## src/rtl/serial_cmp_pkg.sv

```systemverilog
// Shared types and constants for the bit-serial magnitude comparator.
package serial_cmp_pkg;

  // Comparator control states.
  typedef enum logic [1:0] {
    IDLE  = 2'd0,
    SHIFT = 2'd1,
    DONE  = 2'd2
  } cmp_state_e;

  // Result encoding, packed as {gt, eq, lt}.
  localparam int unsigned CMP_RES_W = 3;
  localparam logic [CMP_RES_W-1:0] CMP_GT = 3'b100;
  localparam logic [CMP_RES_W-1:0] CMP_EQ = 3'b010;
  localparam logic [CMP_RES_W-1:0] CMP_LT = 3'b001;

endpackage

```

## src/rtl/comparator_2b.sv

```systemverilog
// 1-bit equality cell: compares two single bits, combinational result.
module comparator_2b (
  input  logic a_i,
  input  logic b_i,
  output logic eq_c_o
);

  // High when both bits agree.
  assign eq_c_o = ~(a_i ^ b_i);

endmodule

```

## src/rtl/serial_mag_comparator.sv

```systemverilog
// Bit-serial MSB-first unsigned magnitude comparator with start/busy/done.
// Build option: define SERIAL_CMP_EARLY_EXIT_EN to finish on the cycle after
// the first mismatching bit instead of always walking all W bits.
module serial_mag_comparator
  import serial_cmp_pkg::*;
#(
  parameter int unsigned W = 8
) (
  input  logic         clk,
  input  logic         reset,
  input  logic         start,
  input  logic [W-1:0] a,
  input  logic [W-1:0] b,
  output logic         busy,
  output logic         done,
  output logic         eq,
  output logic         gt,
  output logic         lt
);

  localparam int unsigned CNT_W = $clog2(W) + 1;

  cmp_state_e           state_q, state_d;
  logic [W-1:0]         sa_q, sa_d;
  logic [W-1:0]         sb_q, sb_d;
  logic [CNT_W-1:0]     cnt_q, cnt_d;
  logic                 decided_q, decided_d;
  logic                 gt_r_q, gt_r_d;
  logic                 lt_r_q, lt_r_d;
  logic [CMP_RES_W-1:0] res_q, res_d;
  logic                 busy_q, busy_d;
  logic                 done_q, done_d;
  logic                 msb_eq_c;
  logic                 first_miss_c;
  logic                 last_bit_c;

  comparator_2b u_msb_cmp (
    .a_i    (sa_q[W-1]),
    .b_i    (sb_q[W-1]),
    .eq_c_o (msb_eq_c)
  );

  // First differing bit not yet recorded.
  assign first_miss_c = ~msb_eq_c & ~decided_q;

`ifdef SERIAL_CMP_EARLY_EXIT_EN
  assign last_bit_c = (cnt_q == CNT_W'(1)) | first_miss_c;
`else
  assign last_bit_c = (cnt_q == CNT_W'(1));
`endif

  // Next-state, datapath and registered-output decode.
  always_comb begin
    state_d   = state_q;
    sa_d      = sa_q;
    sb_d      = sb_q;
    cnt_d     = cnt_q;
    decided_d = decided_q;
    gt_r_d    = gt_r_q;
    lt_r_d    = lt_r_q;
    res_d     = res_q;
    case (state_q)
      IDLE, DONE: begin
        if (start) begin
          sa_d      = a;
          sb_d      = b;
          cnt_d     = CNT_W'(W);
          decided_d = 1'b0;
          gt_r_d    = 1'b0;
          lt_r_d    = 1'b0;
          state_d   = SHIFT;
        end else begin
          state_d = IDLE;
        end
      end
      SHIFT: begin
        if (first_miss_c) begin
          gt_r_d    = sa_q[W-1];
          lt_r_d    = sb_q[W-1];
          decided_d = 1'b1;
        end
        sa_d  = sa_q << 1;
        sb_d  = sb_q << 1;
        cnt_d = cnt_q - CNT_W'(1);
        if (last_bit_c) begin
          state_d = DONE;
          res_d   = !decided_d ? CMP_EQ : (gt_r_d ? CMP_GT : CMP_LT);
        end
      end
      default: state_d = IDLE;
    endcase
    busy_d = (state_d == SHIFT);
    done_d = (state_d == DONE);
  end

  // State and datapath registers with synchronous reset.
  always_ff @(posedge clk) begin
    if (reset) begin
      state_q   <= IDLE;
      sa_q      <= '0;
      sb_q      <= '0;
      cnt_q     <= '0;
      decided_q <= 1'b0;
      gt_r_q    <= 1'b0;
      lt_r_q    <= 1'b0;
      res_q     <= '0;
      busy_q    <= 1'b0;
      done_q    <= 1'b0;
    end else begin
      state_q   <= state_d;
      sa_q      <= sa_d;
      sb_q      <= sb_d;
      cnt_q     <= cnt_d;
      decided_q <= decided_d;
      gt_r_q    <= gt_r_d;
      lt_r_q    <= lt_r_d;
      res_q     <= res_d;
      busy_q    <= busy_d;
      done_q    <= done_d;
    end
  end

  assign busy = busy_q;
  assign done = done_q;
  assign gt   = res_q[2];
  assign eq   = res_q[1];
  assign lt   = res_q[0];

endmodule

```

## config.mk

```make
export PLATFORM = asap7
export DESIGN_NAME = serial_mag_comparator
export DESIGN_NICKNAME = d
export VERILOG_FILES = /design/src/rtl/serial_cmp_pkg.sv /design/src/rtl/comparator_2b.sv /design/src/rtl/serial_mag_comparator.sv
export SDC_FILE = /design/constraint.sdc
export NUM_CORES = 1
export LEC_CHECK = 0
export BUFFER_PORTS_ARGS = -buffer_cell BUFx3_ASAP7_75t_R
export CAP_MARGIN = 20
export CORE_UTILIZATION = 55
export CORNER = TC
export CTS_CLUSTER_DIAMETER = 20
export DETAILED_ROUTE_END_ITERATION = 10
export GPL_ROUTABILITY_DRIVEN = 0
export HOLD_SLACK_MARGIN = 2.0
export PLACE_DENSITY_LB_ADDON = 0.12
export RECOVER_POWER = 50
export SLEW_MARGIN = 5
export SYNTH_ARGS = -nofsm -noshare
export SYNTH_HDL_FRONTEND = slang
export SYNTH_SLANG_ARGS = --single-unit
```

## constraint.sdc

```tcl
# times in ps, capacitances in fF
create_clock -name clk -period 430 [get_ports clk]
set_clock_uncertainty 10 [all_clocks]
set_input_delay 86 -clock clk [delete_from_list [all_inputs] [get_ports clk]]
set_output_delay 86 -clock clk [all_outputs]
set_load 2 [all_outputs]
```

==> run_results.csv, run 1 <==
group,metric,value,unit
floorplanning,fp.dieW,7.895,microns
detailed_routing,drtAntennaViolNets,0,
worst_setup_path,cpMaxStageDelayCell,"DFFHQNx1",
worst_setup_path,start_kind,"flip-flop",
floorplanning,fp-row-count,21,
finish,instances_no_fill,208,
worst_setup_path,crit_buf_inv,2,
worst_setup_path,critPathKind,"flip-flop to primary output",
power_and_ir_drop,power.total,0.1559,mW
global_routing,track_usage,6.760,%
finish,most-common-layout-cells,"DFFHQNx1, INVx1, BUFx3",
clocking,cts.hold.buffers_added,0,
worst_setup_path,crit_path_max_incr_delay,77,ps
worst_setup_path,r2r_slack,107,ps
synth,yosysSeqAreaShare,41.19,%
synth,syn_area,19.11,sq um
finish,area_delta_synth_final,12.82,%
finish,drive_gt1_share,34.34,%
floorplanning,dieHeight,7.895,microns
finish,nets,186,
clocking,cts_htree_levels,1,
timing,setup_viol,0,
timing,maxSlewHeadroom,43.93,%
floorplanning,pin_count,24,
synth,syn_area_per_cell,0.1274,sq um
synth,ys_types,27,
detailed_routing,drt-initial-drc-count,41,
clocking,ctsLongestPathBuffers,2,
clocking,clock_latency,52,ps
placement,post-place-ws,100.9,ps
global_routing,grt_pass1_vias,1369,
detailed_routing,drt-wirelength-per-cell,1.510,microns
worst_setup_path,cp-end-kind,"primary output",
timing,finalSetupTns,0,ps
power_and_ir_drop,peakVddDrop,5.631,mV
timing,hold-worst-slack,36.72,ps
floorplanning,design.core.area,33.07,sq um
clocking,cts_num_sinks,27,
synth,synth_top_area_share,41.19,%
clocking,cts_root_buf,"BUFx2",
placement,dpl.hpwl,216,microns
worst_setup_path,path_max_fanout,19,
timing,max_slew.worst_pin.slew,179.4,ps
clocking,cts_resized,0,
power_and_ir_drop,leakagePower,18.36,nW
finish,layout_commonest_cell,"DFFHQNx1",
clocking,clkTransAtPathRegs,45,ps
detailed_routing,finalWirelength,314,microns
synth,synth_fp_nets,169,
timing,hold_viol_final,0,
timing,rsz0062_at_grt,"no",
worst_setup_path,worstPathCellList,"INVx1 -> BUFx3",
timing,slew_violations,0,
detailed_routing,via_per_inst,6.341,
clocking,cts.repair_timing.setup_buffer_count,0,
synth,synth_area_leaders,"DFFHQNx1, OA21x2, AO32x1",
finish,diodes,0,
clocking,numCtsBuffers,3,
timing,setup_slack,96.10,ps
timing,finalCriticalPeriod,333.9,ps
flow_run,max_cap_viol_count,0,
floorplanning,start_util,57.80,%
detailed_routing,route.vias.total,1319,
worst_setup_path,arrival,238,ps
synth,synthesis.instances,150,
worst_setup_path,cpLargestDelayFamily,"buffers and inverters",
outcome,status,"completed",
global_routing,grt_max_degree,23,
power_and_ir_drop,power_density,7231,mW/mm^2
timing,fmax,2995,MHz
clocking,cts_tree,"built",
global_routing,grt_pass1_wl,536,microns
synth,ys_ff_latch,27,
hold_path,hp-class,"input pin to flip-flop",
synth,yosysWarnings,1,
floorplanning,die_area,62.33,sq um
synth,yosysTopAreaCell,"DFFHQNx1",
placement,io_buffer_count,23,
detailed_routing,route.detailed.drc,0,
detailed_routing,drtPass1Iterations,3,
worst_setup_path,cp.required,334,ps
placement,placed_cells,204,
timing,period_share,77.65,%
global_routing,overflow,0,
## worst register-to-register path: cells and delay by family, from the launching register on
family / cells / stage delay (ps)
buffers and inverters: 1 / 68
and+or+nand+nor: 1 / 33
DFF: 1 / 77
AOI/OAI and AO/OA: 2 / 138
## cell usage after synthesis, drive strengths merged
cell type	count
BUF	11
AND2	3
AND5	1
NAND2	8
XOR2	1
AOI211	1
OR4	1
AND3	3
AO32	14
OAI22	1
OA211	4
OA21	19
DFFHQN	27
AOI21	2
OR3	5
AO21	3
INV	24
OR5	2
NOR2	18
OAI21	1
OR2	1
## kinds of logic after synthesis
group | Yosys count | share of synthesized area, %
AO/OA/AOI/OAI | 45 | 26.01
XOR/XNOR | 1 | 0.8391
buffers and inverters | 35 | 12.13
flip-flops | 27 | 41.19
AND/OR/NAND/NOR | 42 | 19.83
## area by class of cell
class                   count  area, sq um
inverters                  24        1.152
flip-flops and latches     27        7.873
multi-input cells          88        8.923
repair buffers             23        1.968
well taps                  42        1.225
clock buffers               4       0.4228
fillers                   186        11.50
## state kept, by name (all words and copies together) (netlist names)
register,cells
sa_q,8
decided_q,1
cnt_q,4
res_q,3
done,1
busy,1
sb_q,8
gt_r_q,1
## worst paths after layout
kind | to | cells past startpoint | from
worst max-delay path | busy | 2 | busy$_SDFF_PP0_
worst min-delay path | cnt_q[1]$_SDFFE_PP0P_ | 2 | reset
worst min register to register | sa_q[0]$_SDFFE_PP0P_ | 2 | sa_q[0]$_SDFFE_PP0P_
worst max register to register | sb_q[6]$_SDFFE_PP0P_ | 4 | busy$_SDFF_PP0_
## metal layers
metal | routed length [microns] | global-route usage [%] | up-vias
M6 | 0 | 0 | 0
M4 | 26 | 3.542 | 14
M2 | 119 | 13.72 | 698
M7 | 0 | 0 | -
M1 | - | - | 544
M3 | 155 | 14.04 | 63
M5 | 13 | 1.729 | 0
## report_power, final
group          internal [mW]  total [mW]  switching (mW)
clock network         0.0170      0.0393          0.0223
logic                 0.0162      0.0309          0.0147
registers             0.0808      0.0857         0.00486
total                  0.114       0.156          0.0419
## per-stage QoR
| step | utilization [%] | cell area, sq um |
|---|---|---|
| 2_1_floorplan | - | 19.11 |
| 3_3_place_gp | 64.11 | 21.20 |
| 3_5_place_dp | 64.11 | 21.20 |
| 4_1_cts | 65.39 | 21.62 |
| 5_1_grt | 65.21 | 21.56 |
| 6_report | 65.21 | 21.56 |
(Power assumes the default switching activity.)
==> inputs of run 2 (changes only) <==
Settings changed: ABC_AREA set to 1, CORE_UTILIZATION 55 to 51.
Clock period 430 ps to 280 ps, I/O delays scaled along.
==> run 2 against run 1 <==
Net effect: clock power is 21% higher; count of clock-buffer cells in the layout unchanged; sequential power rose by 51%; power rose by 52%; die area grew 11%; via count is 2.9% lower; worst hold slack got worse by 30 ps; critical path type is now flip-flop to flip-flop.
==> run_results.csv, run 2 <==
group,metric,value,unit
timing,setup_slack,30.34,ps
global_routing,overflow,0,
worst_setup_path,crit_end,"gt_r_q$_SDFFE_PP0P_",
finish,area_delta_synth_final,14.86,%
global_routing,grt_max_degree,23,
finish,drive_gt1_share,24.72,%
clocking,cts_num_sinks,27,
worst_setup_path,reg2reg_depth,4,
synth,synthesis.instances,156,
global_routing,track_usage,5.855,%
detailed_routing,finalWirelength,304,microns
floorplanning,dieHeight,8.310,microns
power_and_ir_drop,peakVddDrop,3.444,mV
finish,most-common-layout-cells,"DFFHQNx1, NAND2x1, INVx1",
detailed_routing,route.detailed.drc,0,
placement,post-place-ws,35.34,ps
clocking,cts_tree,"built",
detailed_routing,route.vias.total,1281,
synth,async_flop_share,0,%
synth,syn_area_per_cell,0.1302,sq um
finish,nets,198,
clocking,cts_root_buf,"BUFx2",
power_and_ir_drop,power_density,10170,mW/mm^2
clocking,cts_htree_levels,1,
synth,ys_types,24,
hold_path,hp-class,"input pin to flip-flop",
floorplanning,pin_count,24,
synth,yosysWarnings,1,
placement,placed_cells,220,
synth,synth.most_common_cell,"DFFHQNx1",
worst_setup_path,timing.rr.end,"gt_r_q$_SDFFE_PP0P_",
timing,finalSetupTns,0,ps
timing,fmax,4005,MHz
worst_setup_path,cp.required,306,ps
worst_setup_path,r2r_slack,30,ps
placement,io_buffer_count,23,
synth,synth_top_area_share,38.77,%
synth,ys_ff_latch,27,
timing,hold_viol_final,0,
floorplanning,die_area,69.06,sq um
clocking,cts.hold.buffers_added,0,
synth,syn_area,20.31,sq um
clocking,ctsLongestPathBuffers,2,
timing,setup_viol,0,
finish,instances_no_fill,224,
timing,rsz0062_at_grt,"no",
timing,max_slew.worst_pin.slew,93.11,ps
power_and_ir_drop,leakagePower,18.96,nW
clocking,clock_latency,50,ps
clocking,clkTransAtPathRegs,44,ps
worst_setup_path,path_max_fanout,21,
timing,slew_violations,0,
floorplanning,fp.dieW,8.310,microns
synth,synth_commonest_cells,"DFFHQNx1, NAND2x1, INVx1",
global_routing,grt_pass1_wl,519,microns
detailed_routing,drt-wirelength-per-cell,1.357,microns
synth,synth-main-ff-cell,"DFFHQNx1",
finish,diodes,0,
floorplanning,fp-row-count,23,
worst_setup_path,critPathKind,"flip-flop to flip-flop",
timing,maxSlewHeadroom,70.90,%
worst_setup_path,crit_start,"busy$_SDFF_PP0_",
detailed_routing,drtPass1Iterations,2,
floorplanning,start_util,52.21,%
placement,dpl.hpwl,229.8,microns
clocking,cts_resized,0,
synth,synth_fp_nets,175,
finish,fillers,201,
timing,period_share,89.16,%
clocking,numCtsBuffers,3,
synth,yosysTopAreaCell,"DFFHQNx1",
detailed_routing,via_per_inst,5.719,
finish,reg_top3,"sa_q: 8 flops, sb_q: 8 flops, cnt_q: 4 flops",
worst_setup_path,rr_startpoint,"busy$_SDFF_PP0_",
synth,synth_area_leaders,"DFFHQNx1, AOI21x1, NAND2x1",
flow_run,max_cap_viol_count,0,
floorplanning,design.core.area,38.90,sq um
detailed_routing,drtAntennaViolNets,0,
worst_setup_path,start_kind,"flip-flop",
placement,placed_area,23.09,sq um
worst_setup_path,arrival,276,ps
clocking,cts.repair_timing.setup_buffer_count,0,
timing,finalCriticalPeriod,249.7,ps
finish,layout_commonest_cell,"DFFHQNx1",
synth,yosysSeqAreaShare,38.77,%
global_routing,grt_pass1_vias,1336,
detailed_routing,drt-initial-drc-count,36,
outcome,status,"completed",
finish,fin_area,23.33,sq um
worst_setup_path,cp-end-kind,"flip-flop",
==> run 2: cell types whose count changed in the layout (fill, tap and decap cells not counted), moves of 3 or more <==
cell     before  now
NOR2x1       18    8
OA211x2       4    0
OAI21x1       1    4
OA21x2       19    3
AOI21x1       2   22
AO32x1       14    0
NAND2x1       8   25
AOI22x1       0   14
==> run 2: where the power goes <==
part | switching (mW) | leakage (nW) | internal [mW]
Clock | 0.0329 | 0.273 | 0.0147
Combinational | 0.0363 | 12.7 | 0.0242
Sequential | 0.00549 | 6.03 | 0.124
Total | 0.0747 | 19.0 | 0.163
==> run 2: critical path, stage by stage (launching register included) <==
cell	delay, ps
DFFHQNx1	83
NOR2x2	35
BUFx3	47
OR3x1	42
AOI21x1	13
==> run 2: worst min path at each step <==
stage,startpoint,to,slack (ps),depth (start not counted)
after global placement,res_q[2]$_SDFFE_PP0P_,res_q[2]$_SDFFE_PP0P_,57,3
after floorplan,b[4],sb_q[4]$_SDFFE_PP0P_,52,2
after global routing,a[5],sa_q[5]$_SDFFE_PP0P_,4,3
after detailed placement,sb_q[6]$_SDFFE_PP0P_,sb_q[6]$_SDFFE_PP0P_,58,2
after CTS,b[5],sb_q[5]$_SDFFE_PP0P_,6,3
final,a[5],sa_q[5]$_SDFFE_PP0P_,7,3
==> run 2: layout make-up <==
cell class | instances | area [sq um] | share of cell area (%)
well taps | 46 | 1.341 | 5.750
multi-input cells | 96 | 10.34 | 44.31
inverters | 25 | 1.152 | 4.938
repair buffers | 26 | 2.333 | 10.00
clock buffers | 4 | 0.2916 | 1.250
flip-flops and latches | 27 | 7.873 | 33.75
==> run 2: per-stage QoR <==
stage	hold WS (ps)	power (mW)	utilization, %
after CTS	5.661	0.2396	60.12
after global placement	57.42	0.1949	59.37
final	6.782	0.2373	59.97
after detailed placement	57.93	0.1953	59.37
after floorplan	52.33	0.1864	-
after global routing	4.432	0.2444	59.97
==> run 2: metal layers <==
layer / up-vias / share of wire [%] / GRT usage, % / routed length, microns
M7: - / 0 / 0 / 0
M6: 0 / 0 / 0 / 0
M5: 0 / 6.6 / 2.691 / 20
M4: 21 / 6.6 / 2.439 / 20
M3: 50 / 46 / 11.60 / 140
M2: 664 / 40 / 11.98 / 122
M1: 546 / - / - / -
==> run 2: logic make-up after synthesis <==
group | share of synthesized area (%)
compound gates | 27.35
xor+xnor | 0.7897
buf+inv | 10.34
flops | 38.77
simple gates | 22.76
==> inputs of run 3 (changes only) <==
Settings changed: CELL_PAD_IN_SITES_DETAIL_PLACEMENT set to 1, CELL_PAD_IN_SITES_GLOBAL_PLACEMENT set to 2, CORE_UTILIZATION 51 to 33.
==> run 3 against run 2 <==
Net effect: die area rose by 40%; via count rose by 3.3%; non-clock buffer count rose by 10; flip-flop and latch count did not move; count of clock-buffer cells in the layout did not move; fmax rose by 1.5%; clock power rose by 29%; register-to-register slack improved by 4 ps; setup slack improved by 3.8 ps; first-iteration DRC count fell by 64%; critical path depth rose by 1; sequential power barely moved; largest cell class unchanged; highest routed layer unchanged.
==> run_results.csv, run 3 (synthesis gave the netlist of run 2 again) <==
group,metric,value,unit
clocking,clock_latency,52,ps
global_routing,globalRoutem4Util,1.665,%
worst_setup_path,crit_path_max_incr_delay,79,ps
global_routing,m3_usage,8.905,%
global_routing,use_m2,10.52,%
finish,most-common-layout-cells,"DFFHQNx1, NAND2x1, INVx1",
clocking,cts_num_sinks,27,
timing,max_slew.worst_pin.slew,95.61,ps
clocking,ctsLongestPathBuffers,2,
timing,period_share,87.81,%
hold_path,hp-class,"input pin to flip-flop",
clocking,cts_htree_levels,1,
worst_setup_path,cpMaxStageDelayCell,"DFFHQNx1",
worst_setup_path,arrival,273,ps
global_routing,overflow,0,
outcome,status,"completed",
clocking,cts_root_buf,"BUFx2",
detailed_routing,route.vias.total,1323,
clocking,numCtsBuffers,3,
floorplanning,pin_count,24,
timing,slew_violations,0,
detailed_routing,drt-initial-drc-count,13,
timing,finalCriticalPeriod,245.9,ps
detailed_routing,via_per_inst,5.422,
worst_setup_path,path_max_fanout,21,
finish,finish.utilization,41.62,%
global_routing,grt_pass1_wl,597,microns
finish,fillers,387,
placement,post-place-ws,42.76,ps
power_and_ir_drop,leakagePower,19.92,nW
finish,drive_gt1_share,27.66,%
placement,placed_area,23.44,sq um
timing,setup_slack,34.13,ps
finish,diodes,0,
floorplanning,dieHeight,9.845,microns
floorplanning,die_area,96.92,sq um
clocking,cts.repair_timing.setup_buffer_count,0,
floorplanning,design.core.area,58.79,sq um
timing,setup_viol,0,
worst_setup_path,critPathKind,"flip-flop to flip-flop",
worst_setup_path,cp-end-kind,"flip-flop",
timing,rsz0062_at_grt,"no",
finish,fin_area,24.47,sq um
worst_setup_path,cp.required,307,ps
finish,layout_commonest_cell,"DFFHQNx1",
timing,fmax,4067,MHz
detailed_routing,drtAntennaViolNets,0,
finish,reg_top3,"sa_q: 8 flops, sb_q: 8 flops, cnt_q: 4 flops",
power_and_ir_drop,peakVddDrop,2.420,mV
finish,nets,208,
floorplanning,fp.dieW,9.845,microns
worst_setup_path,start_kind,"flip-flop",
detailed_routing,drtPass1Iterations,2,
flow_run,max_cap_viol_count,0,
global_routing,busiest_layer,"M2",
clocking,cts_tree,"built",
floorplanning,start_util,34.55,%
finish,area_delta_synth_final,20.46,%
global_routing,track_usage,4.714,%
detailed_routing,route.detailed.drc,0,
global_routing,grt_max_degree,26,
timing,finalSetupTns,0,ps
worst_setup_path,worstPathCellList,"NAND2x1 -> INVx1 -> BUFx6f -> OR3x1 -> AOI21x1",
power_and_ir_drop,power_density,10370,mW/mm^2
detailed_routing,drt-wirelength-per-cell,1.406,microns
floorplanning,fp-row-count,28,
detailed_routing,finalWirelength,343,microns
clocking,clkTransAtPathRegs,47,ps
placement,dpl.hpwl,257.7,microns
timing,hold_viol_final,0,
placement,io_buffer_count,23,
timing,maxSlewHeadroom,70.12,%
global_routing,grt_pass1_vias,1370,
==> run 3: cell types whose count changed in the layout (fill, tap and decap cells not counted), sizes merged <==
cell	before	now
BUF	30	40
==> run 3: final timing paths <==
path | start | end | slack (ps) | cells after the start
max reg2reg | busy$_SDFF_PP0_ | gt_r_q$_SDFFE_PP0P_ | 34 | 5
min | a[5] | sa_q[5]$_SDFFE_PP0P_ | 6 | 3
min reg2reg | sb_q[0]$_SDFFE_PP0P_ | sb_q[1]$_SDFFE_PP0P_ | 54 | 3
max | busy$_SDFF_PP0_ | gt_r_q$_SDFFE_PP0P_ | 34 | 5
==> run 3: final cells by class <==
type	instances	area, sq um	area share [%]
Multi-Input combinational cell	96	10.28	42.01
Sequential cell	27	7.873	32.18
Timing Repair Buffer	36	3.120	12.75
Tap cell	56	1.633	6.675
Inverter	25	1.137	4.648
Clock buffer	4	0.4228	1.728
==> run 3: worst max-delay path, delay by kind of cell (launching register included) <==
| family | cells | cell delay, ps |
|---|---|---|
| flops | 1 | 79 |
| simple gates | 2 | 65 |
| buf+inv | 2 | 56 |
| compound gates | 1 | 12 |
==> run 3: power by group <==
part | switching, mW | internal (mW) | total (mW)
sequential | 0.00519 | 0.124 | 0.129
combinational | 0.0374 | 0.0262 | 0.0636
clock | 0.0351 | 0.0261 | 0.0612
total | 0.0777 | 0.176 | 0.254
==> run 3: timing repair <==
item / CTS / global route
gates resized for setup: 0 / 0
endpoints found under the hold margin: 0 / 10
hold buffers: 0 / 10
==> run 3: layer usage <==
layer	share of wire (%)	wire length, microns	vias up
M6	0	0	0
M2	45	154	697
M7	0	0	-
M4	5.0	17	15
M3	46	157	45
M5	4.1	14	0
M1	-	-	566
==> run 3: per-stage QoR <==
step	hold WS, ps	instances	power, mW
final	5.831	244	0.2538
after global routing	2.039	244	0.2637
after CTS	2.118	234	0.2556
after detailed placement	57.92	230	0.1967
after global placement	57.07	230	0.1964
after floorplan	52.33	156	0.1864
